This run uses the ASAP7 PDK with modified .lib files. The gates' delay, capacitance and power values were changed, so the results differ from those of the original ASAP7. The other PDK files (.lef, .gds, wire RC) are unchanged.

`config.mk`:
```
export PLATFORM = asap7
export DESIGN_NAME = port_tx_fifo
export DESIGN_NICKNAME = d
export VERILOG_FILES = /design/src/rtl/port_tx_fifo.sv
export SDC_FILE = /design/constraint.sdc
export NUM_CORES = 1
export LEC_CHECK = 0
export ABC_AREA = 1
export BC_NLDM_LIB_FILES = /design/modified/asap7sc7p5t_AO_RVT_FF_nldm_211120.lib /design/modified/asap7sc7p5t_INVBUF_RVT_FF_nldm_220122.lib /design/modified/asap7sc7p5t_OA_RVT_FF_nldm_211120.lib /design/modified/asap7sc7p5t_SIMPLE_RVT_FF_nldm_211120.lib /design/modified/asap7sc7p5t_SEQ_RVT_FF_nldm_220123.lib
export BUFFER_PORTS_ARGS = -buffer_cell BUFx2_ASAP7_75t_R
export CAP_MARGIN = 20
export CORE_AREA = 0.5 0.5 15.9 16.1
export CORNER = BC
export DETAILED_ROUTE_END_ITERATION = 10
export DIE_AREA = 0 0 16.4 16.6
export PLACE_DENSITY = 0.65
export SETUP_SLACK_MARGIN = 5.0
export SLEW_MARGIN = 20
export SYNTH_ARGS = -nofsm -noshare
export SYNTH_HDL_FRONTEND = slang
export SYNTH_SLANG_ARGS = --single-unit
```
`constraint.sdc`:
```
# times in ps, capacitances in fF
create_clock -name CLK -period 395 [get_ports CLK]
set_input_delay 59.25 -clock CLK [delete_from_list [all_inputs] [get_ports CLK]]
set_output_delay 59.25 -clock CLK [all_outputs]
set_load 1 [all_outputs]
```
`src/rtl/port_tx_fifo.sv`:
```
// Byte FIFO feeding the DI input of a read-streaming IOPort8.
// Producer pushes over valid/ready; the IOPort8 pops with STRB. Reports fill level and underrun.
module port_tx_fifo #(
    parameter int unsigned DEPTH_LOG2 = 4,
    parameter logic [7:0]  EMPTY_BYTE = 8'h00
) (
    input  logic                  CLK,
    input  logic                  nRST,
    input  logic [7:0]            WDATA,
    input  logic                  WVALID,
    output logic                  WREADY,
    output logic [7:0]            DI,
    input  logic                  STRB,
    input  logic                  STRT,
    input  logic                  DONE,
    input  logic                  FLUSH,
    output logic [DEPTH_LOG2:0]   LEVEL,
    output logic                  UNDERRUN,
    output logic                  BUSY
);

    localparam int unsigned DEPTH = 2 ** DEPTH_LOG2;
    localparam logic [DEPTH_LOG2:0] FULL_COUNT = (DEPTH_LOG2 + 1)'(DEPTH);

    logic [7:0]              mem [DEPTH];
    logic [DEPTH_LOG2-1:0]   rd_ptr_q, rd_ptr_d;
    logic [DEPTH_LOG2-1:0]   wr_ptr_q, wr_ptr_d;
    logic [DEPTH_LOG2:0]     count_q, count_d;
    logic                    underrun_q, underrun_d;
    logic                    busy_q, busy_d;

    logic full;
    logic empty;
    logic push;
    logic pop;

    assign full  = (count_q == FULL_COUNT);
    assign empty = (count_q == '0);
    // Readiness depends only on stored state, so a same-cycle pop never frees a slot early.
    assign push  = WVALID & ~full;
    assign pop   = STRB & ~empty;

    always_comb begin
        rd_ptr_d   = rd_ptr_q;
        wr_ptr_d   = wr_ptr_q;
        count_d    = count_q;
        underrun_d = underrun_q;
        busy_d     = busy_q;

        if (FLUSH) begin
            rd_ptr_d = wr_ptr_q;
            count_d  = '0;
        end else begin
            if (push) wr_ptr_d = wr_ptr_q + 1'b1;
            if (pop)  rd_ptr_d = rd_ptr_q + 1'b1;
            unique case ({push, pop})
                2'b10:   count_d = count_q + 1'b1;
                2'b01:   count_d = count_q - 1'b1;
                default: count_d = count_q;
            endcase
        end

        // An underrunning strobe in the same cycle as STRT wins over the clear.
        if (STRT)          underrun_d = 1'b0;
        if (STRB && empty) underrun_d = 1'b1;

        if (DONE) busy_d = 1'b0;
        if (STRT) busy_d = 1'b1;
    end

    always_ff @(posedge CLK) begin
        if (!nRST) begin
            rd_ptr_q   <= '0;
            wr_ptr_q   <= '0;
            count_q    <= '0;
            underrun_q <= 1'b0;
            busy_q     <= 1'b0;
        end else begin
            rd_ptr_q   <= rd_ptr_d;
            wr_ptr_q   <= wr_ptr_d;
            count_q    <= count_d;
            underrun_q <= underrun_d;
            busy_q     <= busy_d;
        end
    end

    // Storage is deliberately not reset.
    always_ff @(posedge CLK) begin
        if (nRST && push && !FLUSH) begin
            mem[wr_ptr_q] <= WDATA;
        end
    end

    assign WREADY   = ~full;
    assign LEVEL    = count_q;
    assign UNDERRUN = underrun_q;
    assign BUSY     = busy_q;
    assign DI       = empty ? EMPTY_BYTE : mem[rd_ptr_q];

endmodule

```
`asap7_excerpts/config.mk`:
```
# Some lines of asap7/config.mk
# A value set with ?= is a default, which the design's own settings replace.
export DONT_USE_CELLS          = *x1p*_ASAP7* *xp*_ASAP7*
export DONT_USE_CELLS          += SDF* ICG*
export IO_PLACER_H             ?= M4
export IO_PLACER_V             ?= M5
export PLACE_DENSITY ?= 0.60
export MIN_ROUTING_LAYER       ?= M2
export MIN_CLK_ROUTING_LAYER   ?= M4
export MAX_ROUTING_LAYER       ?= M7
```
`asap7_excerpts/tech.lef`:
```
# Some lines of asap7/lef/asap7_tech_1x_201209.lef
LAYER M1
  TYPE ROUTING ;
  DIRECTION VERTICAL ;
  PITCH 0.036 ;
  WIDTH 0.018 ;
END M1
LAYER M2
  TYPE ROUTING ;
  DIRECTION HORIZONTAL ;
  WIDTH 0.018 ;
  PITCH 0.045 0.036 ;
END M2
LAYER M3
  TYPE ROUTING ;
  DIRECTION VERTICAL ;
  PITCH 0.036 ;
  WIDTH 0.018 ;
END M3
LAYER M4
  TYPE ROUTING ;
  DIRECTION HORIZONTAL ;
  PITCH 0.048 ;
  WIDTH 0.024 ;
END M4
LAYER M5
  TYPE ROUTING ;
  DIRECTION VERTICAL ;
  PITCH 0.048 ;
  WIDTH 0.024 ;
END M5
LAYER M6
  TYPE ROUTING ;
  DIRECTION HORIZONTAL ;
  PITCH 0.064 ;
  WIDTH 0.032 ;
END M6
LAYER M7
  TYPE ROUTING ;
  DIRECTION VERTICAL ;
  PITCH 0.064 ;
  WIDTH 0.032 ;
  TYPE ROUTING ;
  DIRECTION VERTICAL ;
END M7
# Some lines of asap7/lef/asap7sc7p5t_28_R_1x_220121a.lef
SITE asap7sc7p5t
  CLASS CORE ;
  SIZE 0.054 BY 0.270 ;
END asap7sc7p5t
```
`asap7_excerpts/setRC.tcl`:
```
# Some lines of asap7/setRC.tcl
# kohm/um and fF/um, for estimates until the routed wires are extracted.
set_layer_rc -layer M2 -resistance 4.62311E-02 -capacitance 1.84542E-01
set_layer_rc -layer M3 -resistance 3.63251E-02 -capacitance 1.53955E-01
set_layer_rc -layer M4 -resistance 2.03083E-02 -capacitance 1.89434E-01
set_layer_rc -layer M5 -resistance 1.93005E-02 -capacitance 1.71593E-01
set_layer_rc -layer M6 -resistance 1.18619E-02 -capacitance 1.76146E-01
set_layer_rc -layer M7 -resistance 1.25311E-02 -capacitance 1.47030E-01
set_wire_rc -signal -resistance 3.23151E-02 -capacitance 1.73323E-01
set_wire_rc -clock -resistance 5.13971E-02 -capacitance 1.44549E-01
```
`asap7_excerpts/modified/cells.lib`:
```
/* Modified .lib (not the original ASAP7 values) */
/* Excerpt of the modified library that the flow read. Cells: for some kinds of gate, the type with
   the most instances after synthesis of the first run. Some cells of the worst setup path after
   synthesis of the first run are included. Delay tables are given for some arcs of that path, cut
   to the rows and columns near its slews and loads. Where several tables fit an arc's edges, the
   slowest sets its delay; tables that set no delay on this path are left out. The other tables are
   samples, cut to their first index points. Units and nominal conditions, the same in each file,
   are given once. Other cells, attributes and tables are omitted. */
/* /design/modified/asap7sc7p5t_AO_RVT_FF_nldm_211120.lib (modified) */
library (asap7sc7p5t_AO_RVT_FF_nldm_211120) {
  delay_model : table_lookup;
  capacitive_load_unit (1,ff);
  leakage_power_unit : "1pW";
  time_unit : "1ps";
  voltage_unit : "1V";
  nom_voltage : 0.77;
  lu_table_template (delay_template_7x7_x1) {
    variable_1 : input_net_transition;
    variable_2 : total_output_net_capacitance;
  }
  power_lut_template (power_template_7x7_x1) {
    variable_1 : input_transition_time;
    variable_2 : total_output_net_capacitance;
  }
  cell (AO21x1_ASAP7_75t_R) {
    area : 0.08748;
    leakage_power () {
      value : 86.1159;
    }
    pin (Y) {
      direction : output;
      function : "(A1 * A2) + (B)";
      timing () {
        related_pin : "A1";
        timing_sense : positive_unate;
        timing_type : combinational;
        cell_rise (delay_template_7x7_x1) {
          index_1 ("5, 10");
          index_2 ("0.72, 1.44, 2.88");
          values ( \
            "13.5361, 16.0332, 20.5059", \
            "14.4999, 17.0011, 21.4678" \
          );
        }
      }
      internal_power () {
        related_pin : "B";
        when : "(!A1 * !A2)";
        rise_power (power_template_7x7_x1) {
          index_1 ("5, 10");
          index_2 ("0.72, 1.44");
          values ( \
            "0.134528, 0.140857", \
            "0.128069, 0.133276" \
          );
        }
      }
    }
    pin (A1) {
      direction : input;
      capacitance : 0.657208;
    }
    pin (A2) {
      direction : input;
      capacitance : 0.672223;
    }
    pin (B) {
      direction : input;
      capacitance : 0.672531;
    }
  }
}
/* /design/modified/asap7sc7p5t_INVBUF_RVT_FF_nldm_220122.lib (modified) */
library (asap7sc7p5t_INVBUF_RVT_FF_nldm_211120) {
  lu_table_template (delay_template_7x7_x1) {
    variable_1 : input_net_transition;
    variable_2 : total_output_net_capacitance;
  }
  cell (BUFx2_ASAP7_75t_R) {
    area : 0.0729;
    leakage_power () {
      value : 66.9735;
    }
    pin (Y) {
      direction : output;
      function : "A";
    }
    pin (A) {
      direction : input;
      capacitance : 0.640517;
    }
  }
  cell (BUFx6f_ASAP7_75t_R) {
    area : 0.1458;
    pin (Y) {
      direction : output;
      function : "A";
      timing () {
        related_pin : "A";
        timing_sense : positive_unate;
        timing_type : combinational;
        cell_fall (delay_template_7x7_x1) {
          index_1 ("20, 40");
          index_2 ("5.76, 11.52");
          values ( \
            "15.5528, 17.8837", \
            "19.4274, 21.8664" \
          );
        }
      }
    }
    pin (A) {
      direction : input;
      capacitance : 1.47981;
    }
  }
  cell (INVx1_ASAP7_75t_R) {
    area : 0.04374;
    leakage_power () {
      value : 40.4441;
    }
    pin (Y) {
      direction : output;
      function : "!A";
      timing () {
        related_pin : "A";
        timing_sense : negative_unate;
        timing_type : combinational;
        cell_rise (delay_template_7x7_x1) {
          index_1 ("5, 10");
          index_2 ("2.88, 5.76");
          values ( \
            "8.96965, 15.169", \
            "10.3223, 16.554" \
          );
        }
      }
    }
    pin (A) {
      direction : input;
      capacitance : 0.793111;
    }
  }
}
/* /design/modified/asap7sc7p5t_OA_RVT_FF_nldm_211120.lib (modified) */
library (asap7sc7p5t_OA_RVT_FF_nldm_211120) {
  lu_table_template (delay_template_7x7_x1) {
    variable_1 : input_net_transition;
    variable_2 : total_output_net_capacitance;
  }
  power_lut_template (power_template_7x7_x1) {
    variable_1 : input_transition_time;
    variable_2 : total_output_net_capacitance;
  }
  cell (OA21x2_ASAP7_75t_R) {
    area : 0.10206;
    leakage_power () {
      value : 103.002;
    }
    pin (Y) {
      direction : output;
      function : "(A1 * B) + (A2 * B)";
      internal_power () {
        related_pin : "B";
        when : "(!A1 * A2)";
        rise_power (power_template_7x7_x1) {
          index_1 ("5, 10");
          index_2 ("1.44, 2.88, 5.76");
          values ( \
            "0.329439, 0.344685, 0.361674", \
            "0.320487, 0.334721, 0.352613" \
          );
        }
      }
    }
    pin (A1) {
      direction : input;
      capacitance : 0.624541;
    }
    pin (A2) {
      direction : input;
      capacitance : 0.654975;
    }
    pin (B) {
      direction : input;
      capacitance : 0.642684;
    }
  }
  cell (OAI21x1_ASAP7_75t_R) {
    area : 0.11664;
    pin (Y) {
      direction : output;
      function : "(!A1 * !A2) + (!B)";
      timing () {
        related_pin : "A2";
        timing_sense : negative_unate;
        timing_type : combinational;
        cell_fall (delay_template_7x7_x1) {
          index_1 ("5, 10, 20");
          index_2 ("1.44, 2.88, 5.76");
          values ( \
            "7.16777, 9.90356, 15.3135", \
            "8.10551, 10.8558, 16.2894", \
            "9.54495, 12.5641, 18.1976" \
          );
        }
      }
    }
    pin (A1) {
      direction : input;
      capacitance : 1.2516;
    }
    pin (A2) {
      direction : input;
      capacitance : 1.08971;
    }
    pin (B) {
      direction : input;
      capacitance : 1.39268;
    }
  }
}
/* /design/modified/asap7sc7p5t_SIMPLE_RVT_FF_nldm_211120.lib (modified) */
library (asap7sc7p5t_SIMPLE_RVT_FF_nldm_250407) {
  lu_table_template (delay_template_7x7) {
    variable_1 : input_net_transition;
    variable_2 : total_output_net_capacitance;
  }
  cell (AND2x2_ASAP7_75t_R) {
    area : 0.08748;
    cell_leakage_power : 120.634;
    leakage_power () {
      value : 120.634;
    }
    pin (Y) {
      direction : output;
      function : "(A * B)";
      timing () {
        related_pin : "A";
        timing_sense : positive_unate;
        timing_type : combinational;
        cell_rise (delay_template_7x7) {
          index_1 ("5, 10");
          index_2 ("1.44, 2.88, 5.76");
          values ( \
            "16.1258, 18.887, 23.6501", \
            "17.2021, 19.9607, 24.7176" \
          );
        }
      }
    }
    pin (A) {
      direction : input;
      capacitance : 0.582493;
    }
    pin (B) {
      direction : input;
      capacitance : 0.594321;
    }
  }
  cell (FAx1_ASAP7_75t_R) {
    area : 0.20412;
    cell_leakage_power : 215.236;
    leakage_power () {
      value : 215.236;
    }
    pin (CON) {
      direction : output;
      function : "(!A * !B) + (!A * !CI) + (!B * !CI)";
    }
    pin (SN) {
      direction : output;
      function : "(A * B * !CI) + (A * !B * CI) + (!A * B * CI) + (!A * !B * !CI)";
      timing () {
        related_pin : "CON";
        timing_sense : negative_unate;
        timing_type : combinational_fall;
        when : "(A * B * !CI)";
        cell_fall (delay_template_7x7) {
          index_1 ("40, 80, 160");
          index_2 ("0.72, 1.44, 2.88");
          values ( \
            "17.9771, 23.1846, 31.5121", \
            "22.3837, 29.2935, 40.4602", \
            "27.3616, 36.5052, 51.4219" \
          );
        }
      }
    }
    pin (A) {
      direction : input;
      capacitance : 2.45194;
    }
    pin (B) {
      direction : input;
      capacitance : 2.69038;
    }
    pin (CI) {
      direction : input;
      capacitance : 1.98155;
    }
  }
  cell (NAND2x1_ASAP7_75t_R) {
    area : 0.08748;
    cell_leakage_power : 113.185;
    leakage_power () {
      value : 113.185;
    }
    pin (Y) {
      direction : output;
      function : "(!A) + (!B)";
    }
    pin (A) {
      direction : input;
      capacitance : 1.43504;
    }
    pin (B) {
      direction : input;
      capacitance : 1.43713;
    }
  }
  cell (NAND2x2_ASAP7_75t_R) {
    area : 0.1458;
    pin (Y) {
      direction : output;
      function : "(!A) + (!B)";
      timing () {
        related_pin : "B";
        timing_sense : negative_unate;
        timing_type : combinational;
        cell_rise (delay_template_7x7) {
          index_1 ("20, 40, 80");
          index_2 ("1.44, 2.88");
          values ( \
            "10.6788, 13.613", \
            "14.1442, 17.9582", \
            "19.3268, 24.3582" \
          );
        }
      }
    }
    pin (A) {
      direction : input;
      capacitance : 2.79179;
    }
    pin (B) {
      direction : input;
      capacitance : 2.95494;
    }
  }
  cell (NOR2x1_ASAP7_75t_R) {
    area : 0.08748;
    cell_leakage_power : 60.5522;
    leakage_power () {
      value : 60.5522;
    }
    pin (Y) {
      direction : output;
      function : "(!A * !B)";
      timing () {
        related_pin : "B";
        timing_sense : negative_unate;
        timing_type : combinational;
        cell_fall (delay_template_7x7) {
          index_1 ("5, 10, 20");
          index_2 ("2.88, 5.76");
          values ( \
            "14.0475, 22.6299", \
            "15.9756, 24.6125", \
            "19.8251, 28.5894" \
          );
        }
      }
    }
    pin (A) {
      direction : input;
      capacitance : 1.26375;
    }
    pin (B) {
      direction : input;
      capacitance : 1.28086;
    }
  }
  cell (OR2x2_ASAP7_75t_R) {
    area : 0.08748;
    pin (Y) {
      direction : output;
      function : "(A) + (B)";
      timing () {
        related_pin : "A";
        timing_sense : positive_unate;
        timing_type : combinational;
        cell_rise (delay_template_7x7) {
          index_1 ("10, 20");
          index_2 ("1.44, 2.88, 5.76");
          values ( \
            "12.2002, 14.0091, 17.2121", \
            "14.4651, 16.274, 19.4685" \
          );
        }
      }
    }
    pin (A) {
      direction : input;
      capacitance : 0.717649;
    }
    pin (B) {
      direction : input;
      capacitance : 0.715053;
    }
  }
  cell (OR4x1_ASAP7_75t_R) {
    area : 0.10206;
    cell_leakage_power : 53.9492;
    leakage_power () {
      value : 53.9492;
    }
    pin (Y) {
      direction : output;
      function : "(A) + (B) + (C) + (D)";
    }
    pin (A) {
      direction : input;
      capacitance : 0.821163;
    }
    pin (B) {
      direction : input;
      capacitance : 0.767056;
    }
    pin (C) {
      direction : input;
      capacitance : 0.765418;
    }
    pin (D) {
      direction : input;
      capacitance : 0.788054;
    }
  }
  cell (XOR2x2_ASAP7_75t_R) {
    area : 0.16038;
    cell_leakage_power : 211.345;
    leakage_power () {
      value : 211.345;
    }
    pin (Y) {
      direction : output;
      function : "(A * !B) + (!A * B)";
      timing () {
        related_pin : "A";
        timing_sense : non_unate;
        timing_type : combinational;
        cell_rise (delay_template_7x7) {
          index_1 ("5, 10");
          index_2 ("1.44, 2.88, 5.76");
          values ( \
            "20.185, 22.444, 26.2896", \
            "21.4671, 23.7298, 27.5746" \
          );
        }
      }
    }
    pin (A) {
      direction : input;
      capacitance : 1.1452;
    }
    pin (B) {
      direction : input;
      capacitance : 1.244;
    }
  }
}
/* /design/modified/asap7sc7p5t_SEQ_RVT_FF_nldm_220123.lib (modified) */
library (asap7sc7p5t_SEQ_RVT_FF_nldm_220123) {
  lu_table_template (delay_template_7x7) {
    variable_1 : input_net_transition;
    variable_2 : total_output_net_capacitance;
  }
  power_lut_template (passive_power_template_7x1) {
    variable_1 : input_transition_time;
  }
  cell (DFFHQNx1_ASAP7_75t_R) {
    area : 0.2916;
    leakage_power () {
      value : 113.024;
    }
    pin (QN) {
      direction : output;
      function : "IQN";
      timing () {
        related_pin : "CLK";
        timing_sense : non_unate;
        timing_type : rising_edge;
        cell_fall (delay_template_7x7) {
          index_1 ("5, 10");
          index_2 ("5.76, 11.52");
          values ( \
            "64.0404, 82.8079", \
            "65.9816, 84.7305" \
          );
        }
      }
    }
    pin (CLK) {
      direction : input;
      capacitance : 0.584651;
      internal_power () {
        when : "(!D * !QN)";
        fall_power (passive_power_template_7x1) {
          index_1 ("5, 10");
          values ( \
            "1.09491, 1.08607" \
          );
        }
      }
    }
    pin (D) {
      direction : input;
      capacitance : 0.695912;
    }
    ff (IQN,IQNN) {
      clocked_on : "CLK";
      next_state : "!D";
    }
  }
}
```
# results with the modified .lib
## Cells and area after synthesis of the first run, for the excerpt's cell types

Cells by type:

| cell | count | area of all instances (µm²) |
|---|---|---|
| DFFHQNx1 | 147 | 42.865 |
| AO21x1 | 142 | 12.422 |
| NAND2x1 | 133 | 11.635 |
| OA21x2 | 123 | 12.553 |
| INVx1 | 37 | 1.618 |
| BUFx2 | 36 | 2.624 |
| OAI21x1 | 32 | 3.732 |
| BUFx6f | 16 | 2.333 |
| NOR2x1 | 11 | 0.962 |
| OR4x1 | 9 | 0.919 |
| OR2x2 | 4 | 0.350 |
| XOR2x2 | 3 | 0.481 |
| AND2x2 | 3 | 0.262 |
| FAx1 | 2 | 0.408 |
| NAND2x2 | 2 | 0.292 |
| types not in the excerpt (13) | 87 | 10.804 |
| all cells | 787 | 104.262 |

## Worst setup path after synthesis of the first run, arc by arc

Ideal clock, no wire load.

- Path kind: register to register
- Clock arrival at the launching flip-flop: 0.0 ps

Arc by arc:

| cell | pins | edges | input transition (ps) | fanout | load (fF) | cell delay (ps) |
|---|---|---|---|---|---|---|
| DFFHQNx1 | CLK -> QN | rise -> fall | 0.0 | 5 | 7.07 | 66.4 |
| NAND2x2 | B -> Y | fall -> rise | 56.2 | 2 | 1.42 | 16.2 |
| OR2x2 | A -> Y | rise -> rise | 17.9 | 4 | 3.61 | 16.6 |
| OAI21x1 | A2 -> Y | rise -> fall | 10.9 | 4 | 4.26 | 13.6 |
| BUFx6f | A -> Y | fall -> fall | 25.6 | 10 | 7.17 | 17.2 |
| INVx1 | A -> Y | fall -> rise | 8.7 | 3 | 3.19 | 10.6 |
| NOR2x1 | B -> Y | rise -> fall | 17.1 | 2 | 4.67 | 24.1 |
| FAx1 | CI -> CON | fall -> rise | 43.4 | 2 | 1.58 | 38.1 |
| INVx1 | A -> Y | rise -> fall | 52.9 | 2 | 2.70 | 16.1 |
| FAx1 | CI -> CON | fall -> rise | 20.2 | 2 | 2.64 | 36.8 |
| FAx1 | CON -> SN | rise -> fall | 65.0 | 1 | 1.39 | 26.6 |
| NAND2x1 | A -> Y | fall -> rise | 39.5 | 1 | 0.44 | 16.0 |
| OA211x2 | B -> Y | rise -> rise | 16.0 | 1 | 0.70 | 19.6 |

- Data arrival time: 317.8 ps
- Data required time: 375.7 ps
- Path slack: 57.9 ps

# results with the modified .lib
==> run summary, run 1 <==
hold wc startpoint: STRT
CTS tree: built
total core area: 236 um^2
CTS hold repair buffers: 0
pin count of the biggest net entering global routing: 65
RSZ-0062 raised after global routing: no
fmax: 2870 MHz
Synth Register Bits: 147
WHS Path Cells: 2
Least-Margin Pin Slew: 167 ps
ys async rst share: 0%
Seq/Total Area, Yosys: 41.1%
I/O pin total: 31
critical path type: reg2out
Cell Int Power: 1.40 mW
syn_area_per_cell: 0.132 um^2
Worst R2R End: LEVEL[2]
CP max-delay cell: INVx1
die height: 16.6 um
router iterations before antenna repair: 3
num rows: 57
Clock Latency Late Sink: 55 ps
MaxCap Viol Count: 0
Port Buffers: 30
Largest stage delay, worst path: 59 ps
fin nets: 787
Net Sw Frac: 23.0%
r2r setup slk: 48 ps
post-CTS sizing: 0
Post-Syn Instances: 787
worst min-delay path class: in2reg
Hold Vio Cnt, Final: 0
Worst Setup Start Kind: flop
Reg-to-Reg Start: LEVEL[3]
Multi-input gate area: 51.5 um^2
Psw: 417 uW
crit path max fanout: 32
Worst Path Arrival: 289 ps
Hold Path End: BUSY
Hold Slack: 14.4 ps
Setup violations, final: 0
clock share of power: 31.8%
Critical Path Sink Type: primary output
Gate power share: 15.7%
Syn Std Cell Area: 104 um^2
H-tree depth: 4
clock root buffer: BUFx4
WP buf/inv: 2
Period minus WS final: 348 ps
number of global-route vias before repair: 6363
reg2reg path depth: 9
Area Growth Syn to Fin: 3.12%
Final ANT Viol Nets: 0
synth warn: 1
Synth Flop Type: DFFHQNx1
max-slew violations: 0
Tot GR Track Use: 9.34%
fin crit share: 88.1%
Leak: 67.8 nW
GRT overflow: 0
final WL: 2030 um
share of cells above drive strength 1: 27.1%
Clock Tree Buf Depth: 2
Netlist cell types: 28
Initial Utilization: 44.2%
Reg area: 42.9 um^2
Worst-path clk slew: 11 ps
pwr dens: 16900 nW/um^2
Final Wtd Congestion: 0.550
Residual DRC: 0
CP cell instances: INVx1, AO21x1, AO21x1, AOI21x1, OAI21x1, AOI21x1, BUFx2
status: completed
Fillers: 1167
vias: 6865
first-pass GRT wire length: 3240 um
Antenna diodes: 0
family with the most delay on the worst path: compound AO/OA/AOI/OAI gates
post-route setup TNS: 0 ps
Post-DP HPWL: 1270 um
WP data required: 336 ps
die area: 272 um^2
1st-iter DRT viols: 204
wire per inst: 2.26 um
Vias/cell: 7.65
Peak VDD IR: 5790 uV
Final Skew: 3.55 ps
most frequent cells in the layout: DFFHQNx1 (146), AO21x1 (142), NAND2x1 (133), OA21x2 (123), AOI21x1 (42)
commonest non-fill, non-tap cell in the layout: DFFHQNx1
Syn Nets: 804
Rel. slew slack: 47.9%
CTS buffer count: 17
Pwr Total: 1.81 mW
sequential power share: 52.5%
Die Wd: 16.4 um
number of post-CTS setup repair buffers: 0
# clock sinks: 147
-- worst max-delay path by stage --
stage                    end  depth (start not counted)
finish                 DI[4]                          7
global route        LEVEL[2]                          9
detailed placement  LEVEL[2]                          9
CTS                 LEVEL[2]                          9
floorplan           LEVEL[2]                         11
global placement    LEVEL[2]                          9
-- synthesized netlist by cell type, drive strengths merged (4+ instances only) --
cell type	count	area (um^2)
NAND2	135	11.9
NOR2	12	1.11
OA211	5	0.583
AOI21	42	4.90
INV	40	1.88
BUF	71	8.02
OAI21	32	3.73
OR2	4	0.350
OR5	8	0.933
OR4	9	0.919
OR3	4	0.350
DFFHQN	147	42.9
OA21	123	12.6
AO21	142	12.4
-- state kept, by name, summed over array words and instances (netlist names), named ones only --
name / flops
wr_ptr_q: 4
UNDERRUN: 1
LEVEL: 5
BUSY: 1
mem: 128
rd_ptr_q: 4
-- power groups by stage --
stage               Combinational (mW)  Clock [mW]  Sequential [mW]
floorplan                        0.254           0            0.976
detailed placement               0.283           0            0.979
CTS                              0.284       0.582            0.953
global route                     0.296       0.598            0.953
finish                           0.284       0.578            0.952
global placement                 0.281           0            0.979
-- logic make-up after synthesis --
logic type	synth area share [%]
buffers and inverters	9.50
adders and majority gates	0.392
and+or+nand+nor	15.6
xor gates and xnor gates	0.461
AOI/OAI and AO/OA	33.0
DFF	41.1
-- layer usage --
layer	up-vias	track usage (%)	wire length [um]
M1	2626	-	-
M2	3875	23.7	855
M3	341	17.8	985
M4	23	2.51	163
M5	0	1.68	25
M6	0	0	0
M7	-	0	0
-- stage by stage --
stage / worst slack (ps) / area [um^2] / util, % / instances
final: 47.1 / 108 / 45.6 / 897
after global routing: 34.5 / 108 / 45.6 / 897
after CTS: 49.5 / 108 / 45.6 / 897
after detailed placement: 43.4 / 102 / 43.3 / 865
after global placement: 57.5 / 102 / 43.3 / 865
after floorplan: 57.9 / 104 / - / 787
-- cell type report --
class | instances | share of cell area, %
tap | 114 | 3.09
multi-input combinational | 529 | 47.9
inverter | 40 | 1.75
clock buffer | 22 | 4.19
sequential | 147 | 39.9
timing repair buffer | 35 | 2.44
clock inverter | 10 | 0.746
Note: power is estimated with default switching activity, not from simulation.
==> inputs of run 2 (changes only) <==
- CORE_AREA: 0.5 0.5 15.9 16.1 -> 2 2 21.8 14.1
- DIE_AREA: 0 0 16.4 16.6 -> 0 0 23.8 16.1
# results with the modified .lib
==> run 2 against run 1 <==
Clock-buffer cell count unchanged; via count up 0.28%; cell area decreased by 0.47%; global-route usage down 2.8 points; combinational power about the same; critical path type is now reg2reg; highest routed layer unchanged.
==> run summary, run 2 (same netlist as run 1, synthesis figures left out) <==
wire per inst: 2.38 um (+5.2%)
M3 routed WL: 920 um (-6.6%)
Clock Tree Buf Depth: 2 (unchanged)
WP data required: 443 ps (+107 ps)
Worst Setup Start Kind: flop
Die Wd: 23.8 um (+45%)
total core area: 234 um^2 (-0.79%)
Final ANT Viol Nets: 0 (unchanged)
Clock Latency Late Sink: 55 ps (about the same)
number of post-CTS setup repair buffers: 0 (unchanged)
max FFs per register: 128 (unchanged)
r2r setup slk: 42 ps (-5 ps)
number of global-route vias before repair: 6241 (-1.9%)
RSZ-0062 raised after global routing: no
post-CTS sizing: 0 (unchanged)
vias: 6884 (+0.28%)
Setup violations, final: 0 (unchanged)
pwr dens: 17000 nW/um^2 (+0.97%)
GRT overflow: 0 (unchanged)
1st-iter DRT viols: 122 (-40%)
# clock sinks: 147 (unchanged)
Area Growth Syn to Fin: 2.63%
CP max-delay cell: DFFHQNx1
Largest stage delay, worst path: 75 ps (+16 ps)
share of cells above drive strength 1: 27.3% (+0.19 points)
critical path type: reg2reg
fmax: 2840 MHz (-1.3%)
Least-Margin Pin Slew: 178 ps (+10.9 ps)
Rel. slew slack: 44.5% (-3.4 points)
cell area after placement: 102 um^2 (-0.57%)
commonest non-fill, non-tap cell in the layout: DFFHQNx1
Cell Int Power: 1.40 mW (+0.37%)
Vias/cell: 7.89 (+3.0%)
Final Non-Filler Cells: 873 (-2.7%)
post-route cell area: 107 um^2 (-0.47%)
Net Sw Frac: 23.1% (+0.092 points)
Worst-path clk slew: 12 ps (about the same)
die area: 383 um^2 (+41%)
worst min-delay path class: in2reg
Peak VDD IR: 4210 uV (-27%)
clock share of power: 32.1% (+0.3 points)
max-slew violations: 0 (unchanged)
sequential power share: 52.2% (-0.3 points)
die height: 16.1 um (-3.0%)
Fillers: 1116 (-4.4%)
Residual DRC: 0 (unchanged)
Final Skew: 3.72 ps (+0.173 ps)
fin crit share: 89.3% (+1.2 points)
# placed instances: 841 (-2.8%)
status: completed
final WL: 2080 um (+2.4%)
first-pass GRT wire length: 3260 um (+0.49%)
Final Wtd Congestion: 0.560 (+1.8%)
clock root buffer: BUFx4
Antenna diodes: 0 (unchanged)
Critical Path Sink Type: flop
Biggest register: mem
CP most frequent cell: FAx1
Period minus WS final: 353 ps (+4.76 ps)
M4 Routed Length: 176 um (+8.0%)
I/O pin total: 31 (unchanged)
H-tree depth: 4 (unchanged)
final core utilization: 45.7% (+0.15 points)
fin nets: 789 (+0.25%)
Port Buffers: 30 (unchanged)
CP cell instances: NAND2x2, OR2x2, OAI21x1, NOR2x1, FAx1, INVx1, FAx1, NAND2x1, OA211x2
CTS hold repair buffers: 0 (unchanged)
Initial Utilization: 44.5% (+0.35 points)
CTS tree: built
router iterations before antenna repair: 3 (unchanged)
MaxCap Viol Count: 0 (unchanged)
Psw: 420 uW (+0.89%)
most frequent cells in the layout: DFFHQNx1 (146), AO21x1 (142), NAND2x1 (133), OA21x2 (123), AOI21x1 (42)
pin count of the biggest net entering global routing: 65 (unchanged)
Tot GR Track Use: 6.57% (-2.8 points)
Worst Path Arrival: 400 ps (+112 ps)
Leak: 68.1 nW (+0.33%)
Routed M2 length: 943 um (+10%)
num rows: 44 (-23%)
Hold Vio Cnt, Final: 0 (unchanged)
CTS buffer count: 17 (unchanged)
crit path max fanout: 8 (-75%)
post-route setup TNS: 0 ps (unchanged)
Gate power share: 15.7% (about the same)
Post-DP HPWL: 1400 um (+11%)
-- run 2: cell count changes in the layout (fill, tap and decap cells not counted) --
cell / before / now
INVx3: 3 / 5
BUFx4f: 1 / 3
INVx2: 4 / 3
BUFx2: 32 / 30
INVx5: 4 / 3
BUFx3: 5 / 7
-- run 2: worst paths after layout --
path | startpoint | end | cells after the start
worst max-delay path | LEVEL[3] | LEVEL[2] | 9
worst min-delay path | STRT | BUSY | 2
worst max register to register | LEVEL[3] | LEVEL[2] | 9
worst min register to register | mem[15][6] | mem[15][6] | 2
-- run 2: metrics by stage --
stage          worst slack (ps)  hold slack, ps  total power, mW
3_3_place_gp               57.0            52.2             1.26
4_1_cts                    47.3            12.9             1.83
5_1_grt                    31.5            10.5             1.86
3_5_place_dp               41.2            52.8             1.26
6_report                   42.3            15.2             1.82
2_1_floorplan              57.9            50.6             1.23
-- run 2: critical path: cells and delay by family, from the launching register on --
family | cells | cell delay [ps]
fa+ha+maj | 2 | 114
buf+inv | 1 | 18
compound gates | 2 | 47
flops | 1 | 75
simple gates | 4 | 88
-- run 2: area by class of cell --
class                           instances  area, um^2  share of cell area [%]
Clock buffer                           22        4.59                    4.29
Clock inverter                         10       0.787                   0.736
Inverter                               40        1.88                    1.76
Multi-Input combinational cell        529        51.5                    48.1
Sequential cell                       147        42.9                    40.1
Tap cell                               88        2.57                    2.40
Timing Repair Buffer                   37        2.80                    2.62
-- run 2: power by group through the flow --
| stage | registers (mW) | logic, mW | clock network, mW |
|---|---|---|---|
| final | 0.952 | 0.286 | 0.585 |
| after global routing | 0.953 | 0.297 | 0.606 |
| after CTS | 0.953 | 0.286 | 0.589 |
| after detailed placement | 0.979 | 0.285 | 0 |
| after global placement | 0.978 | 0.283 | 0 |
| after floorplan | 0.976 | 0.254 | 0 |
-- run 2: routing by layer --
layer / GRT usage [%] / up-vias / part of all wire [%]
M1: - / 2630 / -
M2: 17.3 / 3882 / 45
M3: 11.6 / 343 / 44
M4: 1.78 / 29 / 8.5
M5: 1.36 / 0 / 1.8
M6: 0 / 0 / 0
M7: 0 / - / 0
